## src/rtl/cla_iter_subtractor_pkg.sv

```systemverilog
// Shared parameters for the iterative CLA subtractor: group width, FSM
// state encodings and a counter-width helper.
package cla_iter_subtractor_pkg;

    localparam int CLA_GRP_WIDTH = 4;

    typedef enum logic [1:0] {
        IDLE = 2'd0,
        RUN  = 2'd1,
        DONE = 2'd2
    } state_t;

    // Group counter needs at least one bit even when there is a single group.
    function automatic int cnt_width(input int ngrp);
        return (ngrp > 1) ? $clog2(ngrp) : 1;
    endfunction

endpackage

```

## src/rtl/cla_grp_slice.sv

```systemverilog
// Combinational W-bit carry-lookahead adder group: s = x + y + ci, co = carry-out.
module cla_grp_slice #(
    parameter int W = 4
) (
    input  logic [W-1:0] x,
    input  logic [W-1:0] y,
    input  logic         ci,
    output logic [W-1:0] s,
    output logic         co
);

    logic [W-1:0] g;
    logic [W-1:0] p;
    logic [W:0]   c;

    assign g = x & y;
    assign p = x ^ y;

    // Each carry is a flat sum of products of generate/propagate terms,
    // so no carry depends on the previous bit's carry.
    always_comb begin
        logic t;
        t    = 1'b0;
        c    = '0;
        c[0] = ci;
        for (int i = 0; i < W; i++) begin
            c[i+1] = ci;
            for (int j = 0; j <= i; j++) begin
                c[i+1] = c[i+1] & p[j];
            end
            for (int k = 0; k <= i; k++) begin
                t = g[k];
                for (int j = k + 1; j <= i; j++) begin
                    t = t & p[j];
                end
                c[i+1] = c[i+1] | t;
            end
        end
    end

    assign s  = p ^ c[W-1:0];
    assign co = c[W];

endmodule

```

## src/rtl/cla_iter_subtractor.sv

```systemverilog
// Multi-cycle unsigned subtractor: diff = a - b - bin, one CLA group per
// clock (LSB group first), valid/ready handshake on input and output.
module cla_iter_subtractor
    import cla_iter_subtractor_pkg::*;
#(
    parameter int DATA_WIDTH = 32
) (
    input  logic                  clk,
    input  logic                  rst_n,
    input  logic                  in_valid,
    output logic                  in_ready,
    input  logic [DATA_WIDTH-1:0] a,
    input  logic [DATA_WIDTH-1:0] b,
    input  logic                  bin,
    output logic                  out_valid,
    input  logic                  out_ready,
    output logic [DATA_WIDTH-1:0] diff,
    output logic                  borrow,
    output logic                  zero
);

    localparam int W     = CLA_GRP_WIDTH;
    localparam int NGRP  = DATA_WIDTH / W;
    localparam int CNT_W = cnt_width(NGRP);
    localparam logic [CNT_W-1:0] LAST_GRP = CNT_W'(NGRP - 1);

    state_t                state;
    state_t                state_nxt;
    logic [CNT_W-1:0]      grp;
    logic                  carry;
    logic [DATA_WIDTH-1:0] a_reg;
    logic [DATA_WIDTH-1:0] nb_reg;
    logic [DATA_WIDTH-1:0] diff_reg;
    logic [DATA_WIDTH-1:0] diff_nxt;
    logic                  borrow_reg;
    logic                  zero_reg;
    logic [W-1:0]          slice_x;
    logic [W-1:0]          slice_y;
    logic [W-1:0]          slice_s;
    logic                  slice_co;
    logic                  last_grp;

    assign last_grp = (grp == LAST_GRP);
    assign slice_x  = a_reg[int'(grp)*W +: W];
    assign slice_y  = nb_reg[int'(grp)*W +: W];

    cla_grp_slice #(.W(W)) u_slice (
        .x  (slice_x),
        .y  (slice_y),
        .ci (carry),
        .s  (slice_s),
        .co (slice_co)
    );

    always_comb begin
        diff_nxt                      = diff_reg;
        diff_nxt[int'(grp)*W +: W]    = slice_s;
    end

    // NOTE: sequential state uses non-blocking assignments so every register
    // samples the pre-edge values regardless of block ordering.
    always_ff @(posedge clk or negedge rst_n) begin
        if (!rst_n) begin
            state <= IDLE;
        end else begin
            state <= state_nxt;
        end
    end

    always_comb begin
        state_nxt = state;
        case (state)
            IDLE:    if (in_valid) state_nxt = RUN;
            RUN:     if (last_grp) state_nxt = DONE;
            DONE:    if (out_ready) state_nxt = IDLE;
            default: state_nxt = IDLE;
        endcase
    end

    always_comb begin
        in_ready  = 1'b0;
        out_valid = 1'b0;
        case (state)
            IDLE:    in_ready  = 1'b1;
            DONE:    out_valid = 1'b1;
            default: ;
        endcase
    end

    // Subtraction is a + ~b + ~bin; the carry register holds the running
    // carry, and borrow-out is its complement after the final group.
    always_ff @(posedge clk or negedge rst_n) begin
        if (!rst_n) begin
            grp        <= '0;
            carry      <= 1'b0;
            a_reg      <= '0;
            nb_reg     <= '0;
            diff_reg   <= '0;
            borrow_reg <= 1'b0;
            zero_reg   <= 1'b0;
        end else begin
            case (state)
                IDLE: begin
                    if (in_valid) begin
                        a_reg  <= a;
                        nb_reg <= ~b;
                        carry  <= ~bin;
                        grp    <= '0;
                    end
                end
                RUN: begin
                    diff_reg <= diff_nxt;
                    carry    <= slice_co;
                    grp      <= grp + 1'b1;
                    if (last_grp) begin
                        borrow_reg <= ~slice_co;
                        zero_reg   <= (diff_nxt == '0);
                    end
                end
                default: ;
            endcase
        end
    end

    assign diff   = diff_reg;
    assign borrow = borrow_reg;
    assign zero   = zero_reg;

endmodule

```

## config.mk

```make
export PLATFORM = asap7
export DESIGN_NAME = cla_iter_subtractor
export DESIGN_NICKNAME = d
export VERILOG_FILES = /design/src/rtl/cla_iter_subtractor_pkg.sv /design/src/rtl/cla_grp_slice.sv /design/src/rtl/cla_iter_subtractor.sv
export SDC_FILE = /design/constraint.sdc
export NUM_CORES = 1
export LEC_CHECK = 0
export BUFFER_PORTS_ARGS = -buffer_cell BUFx2_ASAP7_75t_R
export CAP_MARGIN = 20
export CORE_ASPECT_RATIO = 0.75
export CORE_MARGIN = 2.5
export CORE_UTILIZATION = 40
export CORNER = TC
export DETAILED_ROUTE_END_ITERATION = 7
export GPL_TIMING_DRIVEN = 1
export HOLD_SLACK_MARGIN = 5.0
export SETUP_SLACK_MARGIN = 50.0
export SYNTH_ARGS = -nofsm -noshare
export SYNTH_HDL_FRONTEND = slang
export SYNTH_SLANG_ARGS = --single-unit
```

## constraint.sdc

```tcl
# times in ps, capacitances in fF
create_clock -name clk -period 1060 [get_ports clk]
set_input_delay 106 -clock clk [delete_from_list [all_inputs] [get_ports clk]]
set_output_delay 106 -clock clk [all_outputs]
set_load 5 [all_outputs]
```

# Word-level counts from Yosys, hierarchy flattened

Index checks and enable logic that the tools add are counted.

Add/sub/neg operators: 2
Equal/unequal tests: 6
Shifts and indexed selects: 4
Mux-type cells: 11
Bitwise operators: 26
Reduce and logical (&&, ||, !) cells: 7

Operators by type and width:

| operator                                              | count |
|---|---|
| variable part select 32 x 6 -> 4 bit                  | 2 |
| negator 5 -> 33 bit                                   | 1 |
| variable shift 4 x 33 -> 32 bit, first input constant | 1 |
| variable part select 4 x 33 -> 32 bit                 | 1 |
| bitwise mux 32 bit                                    | 1 |
| zero test 32 bit                                      | 1 |
| NOT 32 bit                                            | 1 |
| AND 1 bit                                             | 10 |
| OR 1 bit                                              | 10 |
| bitwise XOR 4 bit                                     | 2 |
| 2-to-1 mux 2 bit                                      | 3 |
| inequality test 2 bit, second input constant          | 3 |
| one-hot mux 2 bit (3 select lines)                    | 1 |
| one-hot mux 3 bit (2 select lines)                    | 1 |
| AND reduction 2 bit                                   | 3 |
| AND 4 bit                                             | 1 |
| adder 3 x 1 -> 3 bit, second input constant           | 1 |
| == test 3 bit, second input constant                  | 1 |
| 2-to-1 mux 1 bit                                      | 3 |
| 2-to-1 mux 3 bit                                      | 1 |
| AND reduction 3 bit                                   | 1 |
| == test 2 x 1 -> 1 bit, second input constant         | 1 |
| == test 2 bit, second input constant                  | 1 |
| zero test 2 bit                                       | 1 |
| 3 further kinds                                       | 4 |

Bits in registers: 104
Input port bits: 69
Word-level logic and storage cells: 64

# Longest topological paths before layout

Gate-level depths: netlist (run 1).

Depth after elaboration: 12
Gate-level depth with buffers: 20
Gate-level depth less buffers: 18

# By module

A second synthesis (run 1) with hierarchy kept.

Cells, all modules: 578
Area total of the unflattened synthesis: 82.931 um^2

Modules (own cells, without submodules):

| module              | instances | cells each | area each (um^2) | sequential area each (um^2) |
|---|---|---|---|---|
| cla_iter_subtractor | 1         | 566        | 81.531           | 39.424 |
| cla_grp_slice       | 1         | 12         | 1.400            | 0.000 |

# Worst setup path before layout (run 1)

Ideal clock, no wire load.

Path type: flip-flop to flip-flop
From: register grp[1]
To: register zero_reg, in the netlist zero
Arrival: 598.6 ps
Required time: 1038.5 ps
Path slack: 439.9 ps
Cell stages (with the launch flop): 19
Buffers on the path: 3
Clock period less this slack: 620.1 ps
Cells stage by stage: DFFASRHQNx1 -> BUFx3 -> NAND2x1 -> BUFx2 -> OA22x2 -> OA211x2 -> NOR2x1 -> FAx1 -> INVx1 -> FAx1 -> INVx1 -> FAx1 -> INVx1 -> FAx1 -> BUFx2 -> AND4x1 -> OA22x2 -> AND4x1 -> AO32x2

Cells in the longest elaborated chain, start to end: 12
Elaborated cells between the ends (all ways): 24
Classes of those cells: add/sub (1); eq/ne (1); shift (4); mux (1); bitwise (15); reduce/logical (2)

RTL lines:

| element                                                        | line                                                 | source |
|---|---|---|
| from (decl)                                                    | cla_iter_subtractor.sv:29                            | `logic [CNT_W-1:0] grp;` |
| from (signal assigned)                                         | cla_iter_subtractor.sv:114                           | `grp <= grp + 1'b1;` |
| variable part select 32 x 6 -> 4 bit, on equally long branches | cla_iter_subtractor.sv:44, cla_iter_subtractor.sv:45 |  |
| bitwise XOR 4 bit                                              | cla_grp_slice.sv:17                                  | `assign p = x ^ y;` |
| AND 1 bit (3 in a row)                                         | cla_grp_slice.sv:29                                  | `c[i+1] = c[i+1] & p[j];` |
| OR 1 bit (3 in a row)                                          | cla_grp_slice.sv:36                                  | `c[i+1] = c[i+1] \| t;` |
| bitwise XOR 4 bit                                              | cla_grp_slice.sv:41                                  | `assign s = p ^ c[W-1:0];` |
| variable part select 4 x 33 -> 32 bit                          | cla_iter_subtractor.sv:57                            | `diff_nxt[int'(grp)*W +: W] = slice_s;` |
| bitwise mux 32 bit                                             | cla_iter_subtractor.sv:57                            |  |
| zero test 32 bit                                               | cla_iter_subtractor.sv:117                           | `zero_reg <= (diff_nxt == '0);` |
| to (signal assigned)                                           | cla_iter_subtractor.sv:117                           |  |
| to (decl)                                                      | cla_iter_subtractor.sv:36                            | `logic zero_reg;` |

Several ways; a longest one is shown, not always the timed one.
A chain may end at the register's enable or synchronous reset.

# Worst setup path in the final report (run 1)

Ends and elaborated chain as after synthesis.

==> flow_summary_export.csv, run 1 <==
group,metric,value,unit
die,core_area,201,sq um
worst_setup_path,reg2reg_depth,18,
sta,max_freq,1470,MHz
finish,area_delta_synth_final,18.1,%
clock_tree,tritoncts,"built",
sta,maxSlewViolCount,0,
worst_setup_path,worst_ep_required_time,1113,ps
detailed_routing,vias_per_cell,6.97,
sta,max_slew_margin,0.458,
global_route,grt_pass1_wl,3030,microns
sta,worst_slew_pin_slew,174,ps
die,starting_density_of_the_core,0.412,
synth,syn-mean-instance-area,0.145,sq um
clock_tree,worst_case_clock_buffer_depth,2,
worst_setup_path,reg2reg_from,"grp[1]$_DFFE_PN0P_",
sta,report.final.setup_viol,0,
worst_setup_path,path_depth,18,
worst_setup_path,crit_top_cell,"FAx1",
detailed_routing,drc_errors,0,
worst_setup_path,timing.critical_path.to,"zero$_DFFE_PN0P_",
sta,final.setup_skew,6.78,ps
worst_setup_path,cp-startpoint,"grp[1]$_DFFE_PN0P_",
detailed_routing,postRouteWirelength,2000,microns
clock_tree,insertion_delay,71,ps
finish,postLayoutCoreUtil,0.486,
worst_setup_path,list_of_cells_traversed_by_the_critical_path,"NAND2x1 -> OA21x2 -> OA21x2 -> OA21x2 -> NOR2x1 -> FAx1 -> INVx1 -> FAx1 -> INVx1 -> FAx1 -> INVx1 -> FAx1 -> BUFx3 -> AND5x2 -> AND4x1 -> AND3x1 -> AND4x1 -> AO32x2",
die,die_width,21.6,microns
sta,grt_setup_unrepaired,"no",
worst_setup_path,cpLargestDelayFamily,"simple AND/OR/NAND/NOR gates",
place,place.detailed.hpwl,1530,microns
synth,ys_seq_elements,104,
clock_tree,cts.reportedPaths.clkPinSlew,32,ps
run_status,status,"completed",
sta,finalCritPeriodShare,0.643,
die,die_height,17.5,microns
worst_setup_path,largest_stage_delay_on_the_critical_path,112,ps
worst_setup_path,critPathCaptureType,"flop",
worst_setup_path,worst-setup-path-type,"reg2reg",
clock_tree,cts-resized-gates,0,
worst_setup_path,worst-endpoint-arrival,735,ps
synth,syn_inst,570,
worst_setup_path,ff2ff_setup_slack,379,ps
synth,syn_area,82.7,sq um
detailed_routing,wl_per_cell,2.35,microns
detailed_routing,drt_pass1_iterations,4,
clock_tree,post_cts_setup_buffer_count,0,
sta,finalSetupTns,0,ps
worst_setup_path,critical_path_peak_fanout,18,
clock_tree,htree_levels,3,
clock_tree,cts_hold_repair.buffers,0,
worst_setup_path,cpMaxStageDelayCell,"DFFASRHQNx1",
finish,layout_common_cells,"104 x DFFASRHQNx1, 104 x TIEHIx1, 104 x BUFx2",
worst_setup_path,critical_path_buf_inv_count,4,
finish,final_layout_size_suffix_gt1_frac,0.349,
detailed_routing,final_antenna_net_count,0,
clock_tree,cts_buffers,9,
worst_setup_path,cp-start-kind,"flop",
clock_tree,clk_root_buffer_cell,"BUFx4",
finish,nets,831,
global_route,grt_pass1_vias,5388,
sta,final-hold-violation-count,0,
detailed_routing,drt_iter0_drc,181,
die,io_pins,105,
synth,synth_warnings,1,
place,place.port_buffers,104,
finish,n_fill_cell,1108,
clock_tree,number_of_clock_sinks_seen_by_cts,104,
synth,synth_cell_types,32,
worst_hold_path,hold_path.class,"in2async",
worst_setup_path,r2r-end,"zero$_DFFE_PN0P_",
die,rows,45,
die,floorplan.die_area,377,sq um
global_route,largest_net_degree_at_the_start_of_global_routing,85,
synth,share_of_the_yosys_chip_area_belonging_to_registers,0.477,
global_route,gr-total-overflow,0,
sta,layout_min_cycle_time,681,ps
run,drv_cap,0,
detailed_routing,vias,5943,
place,routabilityCongestion,0.551,
global_route,overall_global_routing_usage,0.0637,
finish,n_antenna_cell,0,
cell usage after synthesis:
library cell / count / area [sq um]
AND2x2: 57 / 4.99
OA22x2: 9 / 1.31
NOR2x1: 45 / 3.94
BUFx6f: 5 / 0.729
NAND2x2: 1 / 0.146
AND5x1: 1 / 0.117
AOI21x1: 41 / 4.78
AO221x1: 1 / 0.146
TIEHIx1: 1 / 0.0437
INVx2: 1 / 0.0583
OA21x2: 36 / 3.67
OAI22x1: 4 / 0.583
OA222x2: 4 / 0.700
AND3x1: 18 / 1.57
NAND2x1: 34 / 2.97
INVx1: 46 / 2.01
AND5x2: 1 / 0.292
OR3x1: 9 / 0.787
NOR2x2: 1 / 0.146
OR2x2: 5 / 0.437
AO31x2: 1 / 0.233
AO32x1: 5 / 0.583
OA211x2: 15 / 1.75
BUFx2: 30 / 2.19
AND4x1: 15 / 1.53
AND2x4: 1 / 0.146
DFFASRHQNx1: 104 / 39.4
BUFx3: 6 / 0.525
AO32x2: 1 / 0.131
FAx1: 4 / 0.816
AO21x1: 66 / 5.77
INVx3: 2 / 0.146
how the worst min path moves through the flow:
stage                                 startpoint                     end  slack, ps
after floorplan           nb_reg[10]$_DFFE_PN0P_  nb_reg[10]$_DFFE_PN0P_         55
after global placement    nb_reg[19]$_DFFE_PN0P_  nb_reg[19]$_DFFE_PN0P_         58
after detailed placement  nb_reg[19]$_DFFE_PN0P_  nb_reg[19]$_DFFE_PN0P_         58
after CTS                                  rst_n  nb_reg[28]$_DFFE_PN0P_         37
after global routing                       rst_n  nb_reg[22]$_DFFE_PN0P_         34
final                                      rst_n  nb_reg[28]$_DFFE_PN0P_         40
logic make-up after synthesis:
logic type | synth area share
AND/OR/NAND/NOR | 0.206
other | 0.000529
flip-flops | 0.477
buffers and inverters | 0.0684
AO/OA/AOI/OAI | 0.238
adder cells (fa/ha/maj) | 0.00987
area by class of cell:
type                            count  area, sq um  area share
Clock buffer                       10        0.991      0.0102
Multi-Input combinational cell    375         37.6       0.385
Tap cell                           90         2.62      0.0269
Timing Repair Buffer              115         9.26      0.0948
Clock inverter                      6         1.04      0.0106
Inverter                           49         2.22      0.0227
Tie cell                          104         4.55      0.0466
Sequential cell                   104         39.4       0.404
through the flow:
stage / worst slack [ps] / hold WS (ps) / instances / area, sq um
6_report: 379 / 39.5 / 853 / 97.7
5_1_grt: 351 / 34.4 / 853 / 97.7
4_1_cts: 374 / 37.4 / 851 / 96.8
3_5_place_dp: 379 / 57.6 / 835 / 94.8
3_3_place_gp: 397 / 57.9 / 835 / 94.8
2_1_floorplan: 440 / 54.6 / 673 / 87.2
routing by layer:
| layer | track usage | wire (microns) |
|---|---|---|
| M3 | 0.111 | 863 |
| M4 | 0.0331 | 258 |
| M6 | 0 | 0 |
| M2 | 0.149 | 787 |
| M5 | 0.0201 | 93 |
| M7 | 0 | 0 |
Power of run 1 is left out: the tool's default activity adds up to more than one toggle a clock period on the data nets, which glitch-free logic cannot reach.
==> inputs of run 2 (changes only) <==
==> constraint.sdc (replaced) <==
# times in ps, capacitances in fF
create_clock -name clk -period 660 [get_ports clk]
set_input_delay 66 -clock clk [delete_from_list [all_inputs] [get_ports clk]]
set_output_delay 66 -clock clk [all_outputs]
set_load 5 [all_outputs]
==> flow_summary_export.csv, run 2 (synthesis gave the netlist of run 1 again) <==
group,metric,value,unit
run_status,status,"completed",
global_route,largest_net_degree_at_the_start_of_global_routing,66,
place,dpl_worst_slack,59.6,ps
worst_setup_path,worst-setup-path-type,"reg2reg",
run,drv_cap,0,
sta,worst_slew_pin_slew,276,ps
clock_tree,clk_root_buffer_cell,"BUFx4",
die,floorplan.die_area,377,sq um
detailed_routing,vias_per_cell,7.04,
sta,maxSlewViolCount,0,
die,starting_density_of_the_core,0.412,
finish,nets,856,
sta,report.final.setup_viol,0,
clock_tree,htree_levels,3,
place,dp.cells,837,
clock_tree,cts_buffers,9,
finish,n_fill_cell,1062,
clock_tree,insertion_delay,70,ps
sta,grt_setup_unrepaired,"yes",
sta,fin_worst_hold_slack,4.22,ps
die,die_height,17.5,microns
finish,n_antenna_cell,0,
detailed_routing,vias,6184,
place,place.port_buffers,104,
finish,area_delta_synth_final,21.0,%
worst_setup_path,worst_ep_required_time,717,ps
sta,postLayoutSetupSlackWorst,71.9,ps
die,core_area,201,sq um
detailed_routing,drt_iter0_drc,145,
clock_tree,tritoncts,"built",
worst_setup_path,r2r-end,"zero$_DFFE_PN0P_",
finish,layout_common_cells,"118 x BUFx2, 104 x DFFASRHQNx1, 104 x TIEHIx1",
detailed_routing,drt_pass1_iterations,4,
worst_setup_path,critPathCaptureType,"flop",
finish,layout_commonest_cell,"BUFx2",
worst_hold_path,hold_path.class,"in2async",
finish,final_layout_size_suffix_gt1_frac,0.372,
worst_setup_path,cp-start-kind,"flop",
die,die_width,21.6,microns
clock_tree,number_of_clock_sinks_seen_by_cts,104,
detailed_routing,final_antenna_net_count,0,
sta,max_slew_margin,0.137,
place,routabilityCongestion,0.547,
global_route,grt_pass1_vias,5598,
clock_tree,cts.reportedPaths.clkPinSlew,33,ps
worst_setup_path,critical_path_peak_fanout,12,
sta,final.setup_skew,6.55,ps
global_route,grt_pass1_wl,3110,microns
detailed_routing,wl_per_cell,2.34,microns
place,place.detailed.hpwl,1570,microns
sta,max_freq,1700,MHz
sta,final-hold-violation-count,0,
sta,finalSetupTns,0,ps
die,io_pins,105,
worst_setup_path,reg2reg_depth,19,
worst_setup_path,reg2reg_from,"grp[0]$_DFFE_PN0P_",
detailed_routing,postRouteWirelength,2060,microns
finish,fin_cells,878,
sta,layout_min_cycle_time,588,ps
sta,finalCritPeriodShare,0.891,
clock_tree,worst_case_clock_buffer_depth,2,
die,rows,45,
worst_setup_path,ff2ff_setup_slack,72,ps
global_route,overall_global_routing_usage,0.0649,
worst_setup_path,worst-endpoint-arrival,645,ps
detailed_routing,drc_errors,0,
global_route,gr-total-overflow,0,
==> run 2: worst max-delay path: stages (launching register included) <==
cell         delay, ps
DFFASRHQNx1         77
BUFx10              36
AND2x2              23
AO21x1              22
OA22x2              25
OA211x2             36
NOR2x1              16
FAx1                18
INVx1               17
FAx1                19
INVx1               18
FAx1                19
INVx1               19
FAx1                47
BUFx8               33
AND5x2              35
AND4x1              31
AND3x1              25
AND4x1              30
AO32x2              28
==> run 2: final cells by class <==
cell class                      count  area [sq um]  share of cell area
Clock buffer                        9         0.919             0.00918
Clock inverter                      7          1.60              0.0160
Inverter                           49          2.22              0.0222
Tie cell                          104          4.55              0.0455
Tap cell                           90          2.62              0.0262
Multi-Input combinational cell    375          37.7               0.377
Timing Repair Buffer              140          11.0               0.110
Sequential cell                   104          39.4               0.394
==> run 2: routing by layer <==
layer  GRT usage  vias up  wire length (microns)
M2         0.156     3437                    818
M6             0        0                      0
M1             -     2237                      -
M3         0.111      423                    872
M7             0        -                      0
M4        0.0290       87                    249
M5        0.0239        0                    115
==> run 2: how the worst max path moves through the flow <==
stage	startpoint	endpoint	slack (ps)	cells after the start
global placement	grp[0]$_DFFE_PN0P_	zero$_DFFE_PN0P_	64	18
CTS	grp[1]$_DFFE_PN0P_	zero$_DFFE_PN0P_	56	18
floorplan	grp[1]$_DFFE_PN0P_	zero$_DFFE_PN0P_	55	18
detailed placement	grp[0]$_DFFE_PN0P_	zero$_DFFE_PN0P_	60	18
finish	grp[0]$_DFFE_PN0P_	zero$_DFFE_PN0P_	72	19
global route	grp[0]$_DFFE_PN0P_	zero$_DFFE_PN0P_	48	19
==> run 2: what timing repair did <==
| action | CTS | global route |
|---|---|---|
| hold buffers | 0 | 15 |
| resized for setup | 0 | 4 |
| setup endpoints to repair | 0 | 1 |
| hold endpoints to repair | 0 | 15 |
| setup buffers | 0 | 9 |
==> run 2: stage by stage <==
| stage | area, sq um | util |
|---|---|---|
| 6_report | 100 | 0.498 |
| 5_1_grt | 100 | 0.498 |
| 4_1_cts | 97.8 | 0.487 |
| 3_5_place_dp | 95.3 | 0.475 |
| 3_3_place_gp | 95.3 | 0.475 |
| 2_1_floorplan | 87.3 | - |
Power of run 2 is left out for the same reason.
